`src/rtl/apb_rr_master_if.sv`:
```
// apb_rev_c_if: APB rev C bus signals shared between one master and the fabric.
// The master modport drives the request side; the slave modport answers it.
interface apb_rev_c_if;
  logic [31:0] paddr;
  logic [2:0]  pprot;
  logic        pselx;
  logic        penable;
  logic        pwrite;
  logic [31:0] pwdata;
  logic [3:0]  pstrb;
  logic        pready;
  logic [31:0] prdata;
  logic        pslverr;

  modport master (
    output paddr, pprot, pselx, penable, pwrite, pwdata, pstrb,
    input  pready, prdata, pslverr
  );

  modport slave (
    input  paddr, pprot, pselx, penable, pwrite, pwdata, pstrb,
    output pready, prdata, pslverr
  );
endinterface

```
`src/rtl/apb_rr_master.sv`:
```
// apb_rr_master: round-robin arbiter plus APB rev C master.
// NUM_REQ requesters each hand over one transfer with valid/ready. The winner's
// fields are registered onto the shared APB bus, the SETUP and ACCESS phases are
// run, and the result comes back as a one-cycle pulse on resp_valid[winner].
// Optional feature: define APB_TIMEOUT_EN to abort an ACCESS phase that waits
// TIMEOUT_CYCLES cycles without pready (the response then carries resp_err=1).
module apb_rr_master #(
  parameter int NUM_REQ        = 4,
  parameter int TIMEOUT_CYCLES = 256
) (
  input  logic                  pclk,
  input  logic                  presetn,
  input  logic [NUM_REQ-1:0]    req_valid,
  output logic [NUM_REQ-1:0]    req_ready,
  input  logic [NUM_REQ*32-1:0] req_addr,
  input  logic [NUM_REQ-1:0]    req_write,
  input  logic [NUM_REQ*32-1:0] req_wdata,
  input  logic [NUM_REQ*4-1:0]  req_strb,
  input  logic [NUM_REQ*3-1:0]  req_prot,
  output logic [NUM_REQ-1:0]    resp_valid,
  output logic [31:0]           resp_rdata,
  output logic                  resp_err,
  apb_rev_c_if.master           apb
);

  localparam int IDX_W = (NUM_REQ > 1) ? $clog2(NUM_REQ) : 1;

  typedef enum logic [1:0] {
    IDLE   = 2'd0,
    SETUP  = 2'd1,
    ACCESS = 2'd2
  } state_t;

  // Parameter sanity checks, evaluated at elaboration only.
  generate
    if (NUM_REQ < 2 || NUM_REQ > 8) begin : g_num_req_check
      $error("apb_rr_master: NUM_REQ must be in 2..8");
    end
    if (TIMEOUT_CYCLES < 1) begin : g_timeout_check
      $error("apb_rr_master: TIMEOUT_CYCLES must be at least 1");
    end
  endgenerate

  state_t             state_reg;
  state_t             state_next;
  logic [IDX_W-1:0]   last_grant_reg;
  logic [IDX_W-1:0]   grant_reg;

  logic [31:0]        addr_arr  [NUM_REQ];
  logic [31:0]        wdata_arr [NUM_REQ];
  logic [3:0]         strb_arr  [NUM_REQ];
  logic [2:0]         prot_arr  [NUM_REQ];

  logic               pick_found;
  logic [IDX_W-1:0]   pick_idx;
  logic [IDX_W-1:0]   cand_idx;
  logic               accept;
  logic               complete;
  logic               timeout;
  logic               timeout_hit;

  logic [31:0]        paddr_reg;
  logic [2:0]         pprot_reg;
  logic               pselx_reg;
  logic               penable_reg;
  logic               pwrite_reg;
  logic [31:0]        pwdata_reg;
  logic [3:0]         pstrb_reg;

  logic [NUM_REQ-1:0] resp_valid_reg;
  logic [31:0]        resp_rdata_reg;
  logic               resp_err_reg;

  // Slice the flattened request vectors into per-requester views.
  generate
    for (genvar gi = 0; gi < NUM_REQ; gi++) begin : g_unpack
      assign addr_arr[gi]  = req_addr[gi*32 +: 32];
      assign wdata_arr[gi] = req_wdata[gi*32 +: 32];
      assign strb_arr[gi]  = req_strb[gi*4 +: 4];
      assign prot_arr[gi]  = req_prot[gi*3 +: 3];
    end
  endgenerate

  // Round-robin search: start one past the last winner, first valid requester wins.
  always_comb begin
    pick_found = 1'b0;
    pick_idx   = '0;
    cand_idx   = '0;
    for (int k = 1; k <= NUM_REQ; k++) begin
      cand_idx = IDX_W'((int'(last_grant_reg) + k) % NUM_REQ);
      if (!pick_found && req_valid[cand_idx]) begin
        pick_found = 1'b1;
        pick_idx   = cand_idx;
      end
    end
  end

  // Handshake only in IDLE and never while reset is held.
  always_comb begin
    req_ready = '0;
    if (state_reg == IDLE && presetn && pick_found) begin
      req_ready[pick_idx] = 1'b1;
    end
  end

  assign accept = (state_reg == IDLE) && pick_found;

`ifdef APB_TIMEOUT_EN
  localparam int CNT_W = $clog2(TIMEOUT_CYCLES + 1);

  logic [CNT_W-1:0] tmo_cnt_reg;

  // The terminal count is the TIMEOUT_CYCLES-th ACCESS cycle; pready there still wins.
  assign timeout_hit = (state_reg == ACCESS) && !apb.pready &&
                       (tmo_cnt_reg == CNT_W'(TIMEOUT_CYCLES - 1));

  // Count ACCESS cycles spent waiting; restart from zero every time ACCESS is entered.
  always_ff @(posedge pclk or negedge presetn) begin
    if (!presetn) begin
      tmo_cnt_reg <= '0;
    end else if (state_reg == SETUP) begin
      tmo_cnt_reg <= '0;
    end else if (state_reg == ACCESS && !apb.pready && !timeout_hit) begin
      tmo_cnt_reg <= tmo_cnt_reg + 1'b1;
    end
  end
`else
  assign timeout_hit = 1'b0;
`endif

  // Phase sequencing and completion detection.
  always_comb begin
    state_next = state_reg;
    complete   = 1'b0;
    timeout    = 1'b0;
    case (state_reg)
      IDLE: begin
        if (pick_found) begin
          state_next = SETUP;
        end
      end
      SETUP: begin
        state_next = ACCESS;
      end
      ACCESS: begin
        if (apb.pready) begin
          complete   = 1'b1;
          state_next = IDLE;
        end else if (timeout_hit) begin
          timeout    = 1'b1;
          state_next = IDLE;
        end
      end
      default: begin
        state_next = IDLE;
      end
    endcase
  end

  // State register; reset lands in IDLE with requester 0 next in line.
  always_ff @(posedge pclk or negedge presetn) begin
    if (!presetn) begin
      state_reg      <= IDLE;
      last_grant_reg <= IDX_W'(NUM_REQ - 1);
      grant_reg      <= '0;
    end else begin
      state_reg <= state_next;
      if (accept) begin
        last_grant_reg <= pick_idx;
        grant_reg      <= pick_idx;
      end
    end
  end

  // APB output registers: address/data fields load on accept and hold afterwards.
  always_ff @(posedge pclk or negedge presetn) begin
    if (!presetn) begin
      paddr_reg   <= '0;
      pprot_reg   <= '0;
      pselx_reg   <= 1'b0;
      penable_reg <= 1'b0;
      pwrite_reg  <= 1'b0;
      pwdata_reg  <= '0;
      pstrb_reg   <= '0;
    end else begin
      pselx_reg   <= (state_next == SETUP) || (state_next == ACCESS);
      penable_reg <= (state_next == ACCESS);
      if (accept) begin
        paddr_reg  <= addr_arr[pick_idx];
        pprot_reg  <= prot_arr[pick_idx];
        pwrite_reg <= req_write[pick_idx];
        // Reads never put requester data or strobes on the bus.
        pwdata_reg <= req_write[pick_idx] ? wdata_arr[pick_idx] : 32'd0;
        pstrb_reg  <= req_write[pick_idx] ? strb_arr[pick_idx]  : 4'd0;
      end
    end
  end

  // Response pulse to the granted requester the cycle after completion or abort.
  always_ff @(posedge pclk or negedge presetn) begin
    if (!presetn) begin
      resp_valid_reg <= '0;
      resp_rdata_reg <= '0;
      resp_err_reg   <= 1'b0;
    end else begin
      resp_valid_reg <= '0;
      if (complete) begin
        resp_valid_reg[grant_reg] <= 1'b1;
        resp_rdata_reg            <= pwrite_reg ? 32'd0 : apb.prdata;
        resp_err_reg              <= apb.pslverr;
      end else if (timeout) begin
        resp_valid_reg[grant_reg] <= 1'b1;
        resp_rdata_reg            <= 32'd0;
        resp_err_reg              <= 1'b1;
      end
    end
  end

  assign apb.paddr   = paddr_reg;
  assign apb.pprot   = pprot_reg;
  assign apb.pselx   = pselx_reg;
  assign apb.penable = penable_reg;
  assign apb.pwrite  = pwrite_reg;
  assign apb.pwdata  = pwdata_reg;
  assign apb.pstrb   = pstrb_reg;

  assign resp_valid = resp_valid_reg;
  assign resp_rdata = resp_rdata_reg;
  assign resp_err   = resp_err_reg;

endmodule
```
`src/flat_wrapper.sv`:
```
// flat-port wrapper written by rule: the top's interface ports become plain ports
module apb_rr_master_flat 
#(
  parameter int NUM_REQ        = 4,
  parameter int TIMEOUT_CYCLES = 256
)
  (pclk, presetn, req_valid, req_ready, req_addr, req_write, req_wdata, req_strb, req_prot, resp_valid, resp_rdata, resp_err, apb_paddr, apb_pprot, apb_pselx, apb_penable, apb_pwrite, apb_pwdata, apb_pstrb, apb_pready, apb_prdata, apb_pslverr);
  apb_rev_c_if apb_i ();
  input  logic pclk;
  input  logic presetn;
  input  logic [NUM_REQ-1:0] req_valid;
  output logic [NUM_REQ-1:0] req_ready;
  input  logic [NUM_REQ*32-1:0] req_addr;
  input  logic [NUM_REQ-1:0] req_write;
  input  logic [NUM_REQ*32-1:0] req_wdata;
  input  logic [NUM_REQ*4-1:0] req_strb;
  input  logic [NUM_REQ*3-1:0] req_prot;
  output logic [NUM_REQ-1:0] resp_valid;
  output logic [31:0] resp_rdata;
  output logic resp_err;
  output wire logic [$bits(apb_i.paddr)-1:0] apb_paddr;
  output wire logic [$bits(apb_i.pprot)-1:0] apb_pprot;
  output wire logic [$bits(apb_i.pselx)-1:0] apb_pselx;
  output wire logic [$bits(apb_i.penable)-1:0] apb_penable;
  output wire logic [$bits(apb_i.pwrite)-1:0] apb_pwrite;
  output wire logic [$bits(apb_i.pwdata)-1:0] apb_pwdata;
  output wire logic [$bits(apb_i.pstrb)-1:0] apb_pstrb;
  input wire logic [$bits(apb_i.pready)-1:0] apb_pready;
  input wire logic [$bits(apb_i.prdata)-1:0] apb_prdata;
  input wire logic [$bits(apb_i.pslverr)-1:0] apb_pslverr;
  assign apb_paddr = apb_i.paddr;
  assign apb_pprot = apb_i.pprot;
  assign apb_pselx = apb_i.pselx;
  assign apb_penable = apb_i.penable;
  assign apb_pwrite = apb_i.pwrite;
  assign apb_pwdata = apb_i.pwdata;
  assign apb_pstrb = apb_i.pstrb;
  assign apb_i.pready = apb_pready;
  assign apb_i.prdata = apb_prdata;
  assign apb_i.pslverr = apb_pslverr;
  apb_rr_master #(.NUM_REQ(NUM_REQ), .TIMEOUT_CYCLES(TIMEOUT_CYCLES)) u_core (.pclk(pclk), .presetn(presetn), .req_valid(req_valid), .req_ready(req_ready), .req_addr(req_addr), .req_write(req_write), .req_wdata(req_wdata), .req_strb(req_strb), .req_prot(req_prot), .resp_valid(resp_valid), .resp_rdata(resp_rdata), .resp_err(resp_err), .apb(apb_i));
endmodule
```
`config.mk`:
```
export PLATFORM = asap7
export DESIGN_NAME = apb_rr_master_flat
export DESIGN_NICKNAME = d
export VERILOG_FILES = /design/src/rtl/apb_rr_master_if.sv /design/src/rtl/apb_rr_master.sv /design/src/flat_wrapper.sv
export SDC_FILE = /design/constraint.sdc
export NUM_CORES = 1
export LEC_CHECK = 0
export ABC_AREA = 1
export BUFFER_PORTS_ARGS = -buffer_cell BUFx3_ASAP7_75t_R
export CORE_MARGIN = 1
export CORE_UTILIZATION = 38
export CORNER = BC
export CTS_BUF_LIST = BUFx16f_ASAP7_75t_R
export DETAILED_ROUTE_END_ITERATION = 7
export PLACE_DENSITY = 0.66
export SETUP_SLACK_MARGIN = 40.0
export SLEW_MARGIN = 15
export SYNTH_ARGS = -nofsm -noshare
export SYNTH_HDL_FRONTEND = slang
export SYNTH_SLANG_ARGS = --single-unit
```
`constraint.sdc`:
```
# times in ps, capacitances in fF
create_clock -name pclk -period 630 [get_ports pclk]
set_clock_uncertainty 20 [all_clocks]
set_input_delay 189 -clock pclk [delete_from_list [all_inputs] [get_ports pclk]]
set_output_delay 189 -clock pclk [all_outputs]
set_load 2 [all_outputs]
```
`asap7_excerpts/config.mk`:
```
# Excerpt of asap7/config.mk
# A value set with ?= is a default, which the design's own settings replace.
export DONT_USE_CELLS          = *x1p*_ASAP7* *xp*_ASAP7*
export DONT_USE_CELLS          += SDF* ICG*
export IO_PLACER_H             ?= M4
export IO_PLACER_V             ?= M5
export MIN_ROUTING_LAYER       ?= M2
export MIN_CLK_ROUTING_LAYER   ?= M4
export MAX_ROUTING_LAYER       ?= M7
```
`asap7_excerpts/tech.lef`:
```
# Excerpt of asap7/lef/asap7_tech_1x_201209.lef
LAYER M2
  TYPE ROUTING ;
  DIRECTION HORIZONTAL ;
  WIDTH 0.018 ;
  PITCH 0.045 0.036 ;
END M2
LAYER M3
  TYPE ROUTING ;
  DIRECTION VERTICAL ;
  PITCH 0.036 ;
  WIDTH 0.018 ;
END M3
LAYER M4
  TYPE ROUTING ;
  DIRECTION HORIZONTAL ;
  PITCH 0.048 ;
  WIDTH 0.024 ;
END M4
LAYER M5
  TYPE ROUTING ;
  DIRECTION VERTICAL ;
  PITCH 0.048 ;
  WIDTH 0.024 ;
END M5
LAYER M6
  TYPE ROUTING ;
  DIRECTION HORIZONTAL ;
  PITCH 0.064 ;
  WIDTH 0.032 ;
END M6
LAYER M7
  TYPE ROUTING ;
  DIRECTION VERTICAL ;
  PITCH 0.064 ;
  WIDTH 0.032 ;
  TYPE ROUTING ;
  DIRECTION VERTICAL ;
END M7
# Excerpt of asap7/lef/asap7sc7p5t_28_R_1x_220121a.lef
SITE asap7sc7p5t
  CLASS CORE ;
  SIZE 0.054 BY 0.270 ;
END asap7sc7p5t
```
`asap7_excerpts/setRC.tcl`:
```
# Excerpt of asap7/setRC.tcl
# kohm/um and fF/um, for estimates until the routed wires are extracted.
set_layer_rc -layer M2 -resistance 4.62311E-02 -capacitance 1.84542E-01
set_layer_rc -layer M3 -resistance 3.63251E-02 -capacitance 1.53955E-01
set_layer_rc -layer M4 -resistance 2.03083E-02 -capacitance 1.89434E-01
set_layer_rc -layer M5 -resistance 1.93005E-02 -capacitance 1.71593E-01
set_layer_rc -layer M6 -resistance 1.18619E-02 -capacitance 1.76146E-01
set_layer_rc -layer M7 -resistance 1.25311E-02 -capacitance 1.47030E-01
set_wire_rc -signal -resistance 3.23151E-02 -capacitance 1.73323E-01
set_wire_rc -clock -resistance 5.13971E-02 -capacitance 1.44549E-01
```
`asap7_excerpts/cells.lib`:
```
/* Excerpt of the cell library that the flow read, with its values unchanged. It holds, for a
   selection of cell families, the type with the most instances after synthesis (run 1). Some cells
   of the worst setup path after synthesis (run 1) are included. Some of that path's arcs have their
   delay table, with only the index points near the path's slews and loads. The other tables are
   samples, cut to their first index points. Units and nominal conditions, the same in each file,
   are given once. Everything else is left out. */
/* asap7/lib/NLDM/asap7sc7p5t_AO_RVT_FF_nldm_211120.lib.gz */
library (asap7sc7p5t_AO_RVT_FF_nldm_211120) {
  delay_model : table_lookup;
  capacitive_load_unit (1,ff);
  leakage_power_unit : "1pW";
  time_unit : "1ps";
  voltage_unit : "1V";
  nom_temperature : 0;
  nom_voltage : 0.77;
  operating_conditions (PVT_0P77V_0C) {
    process : 1;
    temperature : 0;
    voltage : 0.77;
  }
  cell (AOI21x1_ASAP7_75t_R) {
    area : 0.11664;
    leakage_power () {
      value : 80.7926;
    }
    pin (Y) {
      direction : output;
      function : "(!A1 * !B) + (!A2 * !B)";
    }
    pin (A1) {
      direction : input;
      capacitance : 1.23979;
      rise_capacitance : 1.22328;
      fall_capacitance : 1.23979;
    }
    pin (A2) {
      direction : input;
      capacitance : 1.08977;
      rise_capacitance : 1.08884;
      fall_capacitance : 1.08977;
    }
    pin (B) {
      direction : input;
      capacitance : 1.24162;
      rise_capacitance : 1.24162;
      fall_capacitance : 1.23913;
    }
  }
}
/* asap7/lib/NLDM/asap7sc7p5t_INVBUF_RVT_FF_nldm_220122.lib.gz */
library (asap7sc7p5t_INVBUF_RVT_FF_nldm_211120) {
  lu_table_template (delay_template_7x7_x1) {
    variable_1 : input_net_transition;
    variable_2 : total_output_net_capacitance;
  }
  cell (BUFx2_ASAP7_75t_R) {
    area : 0.0729;
    pin (Y) {
      direction : output;
      function : "A";
      timing () {
        related_pin : "A";
        timing_sense : positive_unate;
        timing_type : combinational;
        cell_rise (delay_template_7x7_x1) {
          index_1 ("10, 20, 40, 80");
          index_2 ("5.76, 11.52");
          values ( \
            "20.7855, 28.5441", \
            "23.4934, 31.2509", \
            "27.2907, 35.1222", \
            "32.3042, 40.0777" \
          );
        }
      }
    }
    pin (A) {
      direction : input;
      capacitance : 0.577042;
      rise_capacitance : 0.577042;
      fall_capacitance : 0.576706;
    }
  }
  cell (INVx1_ASAP7_75t_R) {
    area : 0.04374;
    leakage_power () {
      value : 32.6162;
    }
    pin (Y) {
      direction : output;
      function : "!A";
    }
    pin (A) {
      direction : input;
      capacitance : 0.683716;
      rise_capacitance : 0.683678;
      fall_capacitance : 0.683716;
    }
  }
  cell (INVx2_ASAP7_75t_R) {
    area : 0.05832;
    pin (Y) {
      direction : output;
      function : "!A";
      timing () {
        related_pin : "A";
        timing_sense : negative_unate;
        timing_type : combinational;
        cell_rise (delay_template_7x7_x1) {
          index_1 ("10, 20");
          index_2 ("5.76, 11.52");
          values ( \
            "12.3304, 19.9639", \
            "15.8389, 23.4689" \
          );
        }
      }
    }
    pin (A) {
      direction : input;
      capacitance : 1.32045;
      rise_capacitance : 1.31949;
      fall_capacitance : 1.32045;
    }
  }
}
/* asap7/lib/NLDM/asap7sc7p5t_OA_RVT_FF_nldm_211120.lib.gz */
library (asap7sc7p5t_OA_RVT_FF_nldm_211120) {
  cell (OAI21x1_ASAP7_75t_R) {
    area : 0.11664;
    leakage_power () {
      value : 91.5746;
    }
    pin (Y) {
      direction : output;
      function : "(!A1 * !A2) + (!B)";
    }
    pin (A1) {
      direction : input;
      capacitance : 1.23921;
      rise_capacitance : 1.23921;
      fall_capacitance : 1.22492;
    }
    pin (A2) {
      direction : input;
      capacitance : 1.07892;
      rise_capacitance : 1.07761;
      fall_capacitance : 1.07892;
    }
    pin (B) {
      direction : input;
      capacitance : 1.37889;
      rise_capacitance : 1.37827;
      fall_capacitance : 1.37889;
    }
  }
}
/* asap7/lib/NLDM/asap7sc7p5t_SIMPLE_RVT_FF_nldm_211120.lib.gz */
library (asap7sc7p5t_SIMPLE_RVT_FF_nldm_250407) {
  lu_table_template (delay_template_7x7) {
    variable_1 : input_net_transition;
    variable_2 : total_output_net_capacitance;
  }
  cell (NAND2x1_ASAP7_75t_R) {
    area : 0.08748;
    cell_leakage_power : 73.0228;
    leakage_power () {
      value : 73.0228;
    }
    pin (Y) {
      direction : output;
      function : "(!A) + (!B)";
    }
    pin (A) {
      direction : input;
      capacitance : 1.07898;
      rise_capacitance : 1.07898;
      fall_capacitance : 1.04531;
    }
    pin (B) {
      direction : input;
      capacitance : 1.08055;
      rise_capacitance : 1.07894;
      fall_capacitance : 1.08055;
    }
  }
  cell (NAND2x2_ASAP7_75t_R) {
    area : 0.1458;
    pin (Y) {
      direction : output;
      function : "(!A) + (!B)";
      timing () {
        related_pin : "B";
        timing_sense : negative_unate;
        timing_type : combinational;
        cell_rise (delay_template_7x7) {
          index_1 ("10, 20, 40, 80");
          index_2 ("2.88, 5.76");
          values ( \
            "10.0419, 14.0515", \
            "12.9648, 17.418", \
            "17.103, 22.9483", \
            "23.1983, 30.8732" \
          );
        }
      }
    }
    pin (A) {
      direction : input;
      capacitance : 2.09909;
      rise_capacitance : 2.09909;
      fall_capacitance : 2.03619;
    }
    pin (B) {
      direction : input;
      capacitance : 2.22176;
      rise_capacitance : 2.21795;
      fall_capacitance : 2.22176;
    }
  }
  cell (NOR2x1_ASAP7_75t_R) {
    area : 0.08748;
    pin (Y) {
      direction : output;
      function : "(!A * !B)";
      timing () {
        related_pin : "B";
        timing_sense : negative_unate;
        timing_type : combinational;
        cell_fall (delay_template_7x7) {
          index_1 ("10, 20, 40");
          index_2 ("0.72, 1.44, 2.88");
          values ( \
            "7.09374, 9.07232, 12.5792", \
            "8.81029, 11.4265, 15.6103", \
            "11.1162, 14.5169, 20.0074" \
          );
        }
      }
    }
    pin (A) {
      direction : input;
      capacitance : 1.08944;
      rise_capacitance : 1.05275;
      fall_capacitance : 1.08944;
    }
    pin (B) {
      direction : input;
      capacitance : 1.10419;
      rise_capacitance : 1.10419;
      fall_capacitance : 1.10223;
    }
  }
}
/* asap7/lib/NLDM/asap7sc7p5t_SEQ_RVT_FF_nldm_220123.lib */
library (asap7sc7p5t_SEQ_RVT_FF_nldm_220123) {
  power_lut_template (passive_power_template_7x1) {
    variable_1 : input_transition_time;
  }
  cell (DFFASRHQNx1_ASAP7_75t_R) {
    area : 0.37908;
    leakage_power () {
      value : 190.671;
    }
    pin (QN) {
      direction : output;
      function : "IQN";
    }
    pin (CLK) {
      direction : input;
      capacitance : 0.503152;
      rise_capacitance : 0.503152;
      fall_capacitance : 0.502958;
      internal_power () {
        when : "(!D * !RESETN * !SETN * !QN)";
        rise_power (passive_power_template_7x1) {
          index_1 ("5, 10");
          values ( \
            "0.3345, 0.32966" \
          );
        }
      }
    }
    pin (D) {
      direction : input;
      capacitance : 0.623429;
      rise_capacitance : 0.623429;
      fall_capacitance : 0.620511;
    }
    pin (RESETN) {
      direction : input;
      capacitance : 0.802909;
      rise_capacitance : 0.802909;
      fall_capacitance : 0.800303;
    }
    pin (SETN) {
      direction : input;
      capacitance : 1.16446;
      rise_capacitance : 1.16211;
      fall_capacitance : 1.16446;
    }
    ff (IQN,IQNN) {
      clear : "!SETN";
      clocked_on : "CLK";
      next_state : "!D";
      preset : "!RESETN";
    }
  }
}
```
# ---- Use of the excerpt's cells after synthesis (run 1)
# lib_cell count total_area_um2
set synth_cell_usage {}
lappend synth_cell_usage {OAI21x1 188 21.928}
lappend synth_cell_usage {INVx1 163 7.130}
lappend synth_cell_usage {AOI21x1 151 17.613}
lappend synth_cell_usage {NAND2x1 134 11.722}
lappend synth_cell_usage {DFFASRHQNx1 116 43.973}
lappend synth_cell_usage {NOR2x1 86 7.523}
lappend synth_cell_usage {BUFx2 66 4.811}
lappend synth_cell_usage {NAND2x2 5 0.729}
lappend synth_cell_usage {INVx2 1 0.058}
lappend synth_cell_usage {{other types (13)} 179 16.446}
lappend synth_cell_usage {total 1089 131.934}

# ---- Slew, load and delay along the worst setup path after synthesis (run 1)
# No wires, ideal clock.
dict set report synth_path_start {
  kind {input -> output}
  input_arrival_ps 189.0
}
# lib_cell pins edges input_transition_ps load_fF arc_delay_ps
set synth_arcs {}
lappend synth_arcs {INVx1 {A -> Y} {rise -> fall} 0.0 3.35 9.2}
lappend synth_arcs {NAND2x1 {A -> Y} {fall -> rise} 17.2 1.08 12.6}
lappend synth_arcs {NAND2x1 {B -> Y} {rise -> fall} 13.9 4.66 15.8}
lappend synth_arcs {NAND2x2 {B -> Y} {fall -> rise} 24.4 3.57 15.0}
lappend synth_arcs {NOR2x1 {B -> Y} {rise -> fall} 17.5 2.50 13.8}
lappend synth_arcs {NAND2x1 {B -> Y} {fall -> rise} 18.8 1.91 13.9}
lappend synth_arcs {AOI21x1 {A1 -> Y} {rise -> fall} 19.9 2.35 13.9}
lappend synth_arcs {BUFx3 {A -> Y} {fall -> fall} 17.8 7.01 21.6}
lappend synth_arcs {INVx2 {A -> Y} {fall -> rise} 14.9 9.35 18.8}
lappend synth_arcs {BUFx2 {A -> Y} {rise -> rise} 30.0 10.02 31.2}
lappend synth_arcs {AND3x1 {A -> Y} {rise -> rise} 32.8 2.00 26.4}
dict set report synth_path_end {
  arrival_ps 381.2
  t_required_ps 421.0
  slack_ps 39.8
}

==> results of run 1 <==
[stage by stage]
step	instances	util, %	cell area [µm²]
after floorplan	1204	-	137.0
after global placement	1718	51.33	175.0
after detailed placement	1718	51.33	175.0
after CTS	1750	53.42	182.2
after global routing	1751	53.52	182.5
final	1751	53.52	182.5
[kinds of logic (layout without fill, tap and decap cells)]
group           Yosys count  in the layout  share of synthesized area (%)
compound gates          414            414                          35.01
xor+xnor                  1              1                         0.1326
buf+inv                 246            657                          10.39
flops                   116            116                          33.33
other cells               1            116                        0.03315
simple gates            311            311                          21.11
[worst min-delay path by stage]
stage / startpoint / endpoint / cells past startpoint
5_1_grt: u_core.grant_reg[1] / u_core.resp_valid[0] / 1
3_3_place_gp: u_core.grant_reg[1] / u_core.resp_valid[0] / 1
2_1_floorplan: u_core.grant_reg[1] / u_core.resp_valid[0] / 1
4_1_cts: u_core.grant_reg[1] / u_core.resp_valid[0] / 1
3_5_place_dp: u_core.grant_reg[1] / u_core.resp_valid[0] / 1
6_report: u_core.grant_reg[1] / u_core.resp_valid[0] / 1
[cell type report]
| type | instances | area, µm² | share of cell area, % |
|---|---|---|---|
| multi-input combinational | 726 | 74.33 | 40.72 |
| sequential | 116 | 43.97 | 24.09 |
| timing repair buffer | 460 | 40.77 | 22.33 |
| inverter | 165 | 7.261 | 3.978 |
| clock buffer | 17 | 5.453 | 2.987 |
| tie | 116 | 5.074 | 2.780 |
| tap | 136 | 3.966 | 2.173 |
| clock inverter | 15 | 1.706 | 0.9346 |
[critical path: stages]
cell	delay [ps]
BUFx3	11
INVx1	13
NAND2x1	12
NAND2x1	19
NAND2x2	17
NOR2x1	15
NAND2x1	15
AOI21x1	19
INVx2	11
AND3x1	19
BUFx3	14
[cell usage after synthesis (all sizes together)]
library cell | count | area [µm²]
BUF | 81 | 6.444
DFFASRHQN | 116 | 43.97
AND3 | 42 | 3.674
AOI211 | 1 | 0.1750
TIEHI | 1 | 0.04374
NOR2 | 88 | 7.815
AND4 | 1 | 0.1021
NAND3 | 3 | 0.4811
NAND2 | 139 | 12.45
OAI21 | 188 | 21.93
AO21 | 74 | 6.474
XNOR2 | 1 | 0.1750
INV | 165 | 7.261
AND2 | 38 | 3.324
AOI21 | 151 | 17.61
[per-layer routing]
metal,GRT usage (%),vias to the layer above,share of wire [%]
M2,23.63,5932,35
M1,-,4401,-
M5,6.800,2,10
M3,17.91,851,40
M6,0,0,0
M4,6.463,301,14
M7,0,-,0
[cell usage in the layout, fill, tap and decap left out, types with 5 or more instances in the layout]
master | synthesis | layout
AND3x1 | 42 | 42
AO21x1 | 74 | 74
AND2x2 | 38 | 38
DFFASRHQNx1 | 116 | 116
OAI21x1 | 188 | 188
TIEHIx1 | 1 | 116
NAND2x1 | 134 | 134
NOR2x1 | 86 | 84
AOI21x1 | 151 | 151
BUFx16f | 0 | 18
INVx5 | 0 | 6
BUFx6f | 5 | 5
NAND2x2 | 5 | 5
INVx1 | 163 | 164
BUFx3 | 9 | 454
==> impl_metrics.csv, run 1 <==
group,metric,value,unit
sta,fin_crit_sh,89.68,%
grt,gr-usage-all-layers,10.93,%
layout,syn_to_final_growth,38.35,%
synth,ys_ff_latch,116,
floorplan,die_area,425.7,µm²
critical_path,r2r-start,"u_core.last_grant_reg[0]",
clock_network,postCtsSetupRepairBufs,0,
critical_path,worstSetupEndpointType,"output pin",
place,dp_slack,66.80,ps
floorplan,rows,68,
sta,layout_min_cycle_time,565.0,ps
critical_path,worstPathRequired,421,ps
detailed_routing,wl_m2,1357,µm
clock_network,clock_latency,46,ps
sta,rsz0062_at_grt,"false",
critical_path,worstPathArrival,356,ps
floorplan,start_util,38.68,%
critical_path,r2r_end,"u_core.apb.paddr[25]",
critical_path,crit_start,"req_valid[3]",
floorplan,pin_count,443,
synth,synth_cells,1089,
job,drv_cap,0,
layout,drive_above_1_share,33.44,%
critical_path,r2r_slack,133,ps
synth,yosysWarnings,1,
critical_path,startpoint_type,"primary input",
detailed_routing,m4_length,551,µm
grt,grt.overflow.total,0,
sta,timing.slew.headroom,36.53,%
detailed_routing,wl_m3,1539,µm
clock_network,cts_max_path_buffers,2,
detailed_routing,first_iter_violations,173,
place,dpl.hpwl,2972,µm
critical_path,crit_end,"req_ready[2]",
detailed_routing,drtAntennaViolNets,0,
clock_network,cts.sinks,116,
sta,fmax,1770,MHz
floorplan,die_x,20.63,µm
run_status,status,"finished, final reports clean",
clock_network,cts_buffers,17,
grt,grt_pass1_vias,10940,
sta,timing.hold.ws,21.33,ps
clock_network,path_clk_slew,9,ps
worst_hold_path,hp-class,"flop to flop",
place,portBuffers,442,
synth,syn_area,131.9,µm²
layout,fillCellCount,1913,
clock_network,ctsHoldBuffers,0,
sta,final_max_slew_viol_count,0,
detailed_routing,post-route-drc-count,0,
floorplan,die_h,20.63,µm
sta,worst_slack,65.02,ps
grt,grt_max_degree,105,
sta,finalSetupTns,0,ps
grt,grt_pass1_wl,5893,µm
detailed_routing,vias,11490,
synth,yosys.cell_types.count,22,
critical_path,reg2reg_depth,15,
sta,hold_viol,0,
critical_path,critPathMaxFanout,4,
detailed_routing,wirelength,3853,µm
critical_path,critPathKind,"primary input to output pin",
detailed_routing,drtPass1Iterations,4,
detailed_routing,avgRoutedWirePerCell,2.200,µm
layout,diodes,0,
synth,seq_area_frac_synth,33.33,%
clock_network,cts_resized,0,
clock_network,cts-htree-levels,4,
sta,setup_viol,0,
detailed_routing,post_drt_via_cell_ratio,6.560,
clock_network,root_buffer,"BUFx16f",
synth,syn_area_per_cell,0.1212,µm²
floorplan,core_area,341.1,µm²
layout,nets,1930,
clock_network,cts_tree,"built",
sta,tightest_slew,203.1,ps
place,gp_congestion,0.5840,
Power of run 1 is left out: the tool's default activity adds up to more than one toggle a clock period on the data nets, which glitch-free logic cannot reach.
==> run 2: changes to the inputs <==
--- a/config.mk
+++ b/config.mk
@@ -7,12 +7,13 @@
 export LEC_CHECK = 0
 export ABC_AREA = 1
 export BUFFER_PORTS_ARGS = -buffer_cell BUFx3_ASAP7_75t_R
-export CORE_MARGIN = 1
-export CORE_UTILIZATION = 38
+export CELL_PAD_IN_SITES_DETAIL_PLACEMENT = 0
+export CELL_PAD_IN_SITES_GLOBAL_PLACEMENT = 2
+export CORE_UTILIZATION = 30
 export CORNER = BC
 export CTS_BUF_LIST = BUFx16f_ASAP7_75t_R
 export DETAILED_ROUTE_END_ITERATION = 7
-export PLACE_DENSITY = 0.66
+export PLACE_DENSITY = 0.81
 export SETUP_SLACK_MARGIN = 40.0
 export SLEW_MARGIN = 15
 export SYNTH_ARGS = -nofsm -noshare
==> impl_metrics.csv, run 2 (synthesized netlist as in run 1, its figures left out) <==
group,metric,value,unit
critical_path,worst-path-buf-inv,4,
place,gp_congestion,0.5712,
sta,rsz0062_at_grt,"false",
critical_path,cp_cell_sequence,"BUFx3 > INVx1 > NAND2x1 > NAND2x1 > NAND2x2 > NOR2x1 > NAND2x1 > AOI21x1 > INVx2 > AND3x1 > BUFx3",
sta,hold_viol,0,
floorplan,pin_count,443,
clock_network,postCtsSetupRepairBufs,0,
sta,worst_slack,65.24,ps
run_status,status,"finished, final reports clean",
critical_path,r2r_end,"u_core.apb.paddr[22]",
clock_network,root_buffer,"BUFx16f",
critical_path,worstSetupEndpointType,"output pin",
critical_path,critPathMaxFanout,5,
worst_hold_path,hp-class,"flop to flop",
layout,final_cell_mix,"460 x BUFx3, 188 x OAI21x1, 163 x INVx1",
detailed_routing,drtAntennaViolNets,0,
sta,finalSetupTns,0,ps
sta,fin_crit_sh,89.64,%
floorplan,core_area,434.5,µm²
grt,grt_pass1_wl,6349,µm
floorplan,die_x,22.97,µm
detailed_routing,first_iter_violations,190,
sta,tightest_slew,256.4,ps
detailed_routing,avgRoutedWirePerCell,2.397,µm
detailed_routing,vias,11530,
critical_path,critPathKind,"primary input to output pin",
floorplan,die_area,527.6,µm²
layout,final_common_cell,"BUFx3",
grt,gr-usage-all-layers,9.713,%
critical_path,slowest_stage,"AOI21x1",
sta,timing.slew.headroom,19.87,%
sta,setup_viol,0,
sta,final_max_slew_viol_count,0,
floorplan,start_util,30.37,%
clock_network,clock_latency,48,ps
floorplan,rows,77,
detailed_routing,post-route-drc-count,0,
layout,nets,1934,
layout,drive_above_1_share,33.66,%
sta,layout_min_cycle_time,564.8,ps
job,drv_cap,0,
clock_network,cts_buffers,17,
clock_network,cts_max_path_buffers,2,
place,dp_cells,1740,
critical_path,r2r_slack,151,ps
critical_path,cpMostUsedCell,"NAND2x1",
critical_path,crit_start,"req_valid[2]",
place,dpl.hpwl,3322,µm
clock_network,cts-htree-levels,4,
critical_path,crit_end,"req_ready[0]",
layout,fillCellCount,2377,
clock_network,cts.sinks,116,
critical_path,reg2reg_depth,15,
grt,grt.overflow.total,0,
layout,syn_to_final_growth,38.77,%
sta,fmax,1771,MHz
clock_network,ctsHoldBuffers,0,
layout,layoutNonFillerInstCount,1773,
grt,grt_pass1_vias,10870,
clock_network,cts_tree,"built",
place,dp_slack,66.25,ps
critical_path,r2r-start,"u_core.last_grant_reg[0]",
critical_path,worstPathArrival,356,ps
critical_path,crit_cells,11,
critical_path,crit_family,"simple AND/OR/NAND/NOR gates",
detailed_routing,post_drt_via_cell_ratio,6.504,
layout,diodes,0,
place,portBuffers,442,
floorplan,die_h,22.97,µm
clock_network,cts_resized,0,
detailed_routing,drtPass1Iterations,4,
critical_path,startpoint_type,"primary input",
critical_path,slowest_delay,19,ps
critical_path,worstPathRequired,421,ps
grt,grt_max_degree,104,
detailed_routing,wirelength,4249,µm
clock_network,path_clk_slew,9,ps
[run 2: cell types whose count changed in the layout (fill, tap and decap cells not counted), sizes merged]
cell and delta:
CKINVDC -1, INV +1, BUF +4
[run 2: how the worst min path moves through the flow]
stage,end,from,cells after the start,slack [ps]
4_1_cts,u_core.resp_valid[0],u_core.grant_reg[1],1,25
2_1_floorplan,u_core.resp_valid[0],u_core.grant_reg[1],1,24
3_3_place_gp,u_core.resp_valid[1],u_core.grant_reg[1],1,25
3_5_place_dp,u_core.resp_valid[1],u_core.grant_reg[1],1,25
5_1_grt,u_core.resp_valid[1],u_core.grant_reg[1],1,24
6_report,u_core.resp_valid[1],u_core.grant_reg[1],1,23
[run 2: layout make-up]
class	count	area, µm²	share of cell area (%)
Tie cell	116	5.074	2.771
Timing Repair Buffer	464	41.00	22.39
Inverter	165	7.261	3.966
Tap cell	154	4.491	2.453
Multi-Input combinational cell	726	74.33	40.60
Clock buffer	17	5.453	2.978
Clock inverter	15	1.502	0.8203
Sequential cell	116	43.97	24.02
[run 2: metal layers]
metal  track usage, %  part of all wire [%]  wire length, µm
M2              20.46                    35             1505
M3              16.79                    42             1792
M4              6.133                    13              567
M5              5.099                   9.1              385
M6                  0                     0                0
M7                  0                     0                0
[run 2: metrics by stage]
step / util, % / hold slack (ps) / area (µm²)
final: 42.14 / 23.01 / 183.1
after global routing: 42.14 / 24.05 / 183.1
after CTS: 42.07 / 25.24 / 182.8
after detailed placement: 40.46 / 25.01 / 175.8
after global placement: 40.46 / 25.17 / 175.8
after floorplan: - / 23.97 / 137.0
[run 2: worst register-to-register path: cells and delay by family (launching register included)]
kind / cells / stage delay (ps)
buffers and inverters: 5 / 167
flip-flops: 1 / 87
AND/OR/NAND/NOR: 5 / 132
AO/OA/AOI/OAI: 5 / 65
Power of run 2 is left out for the same reason.
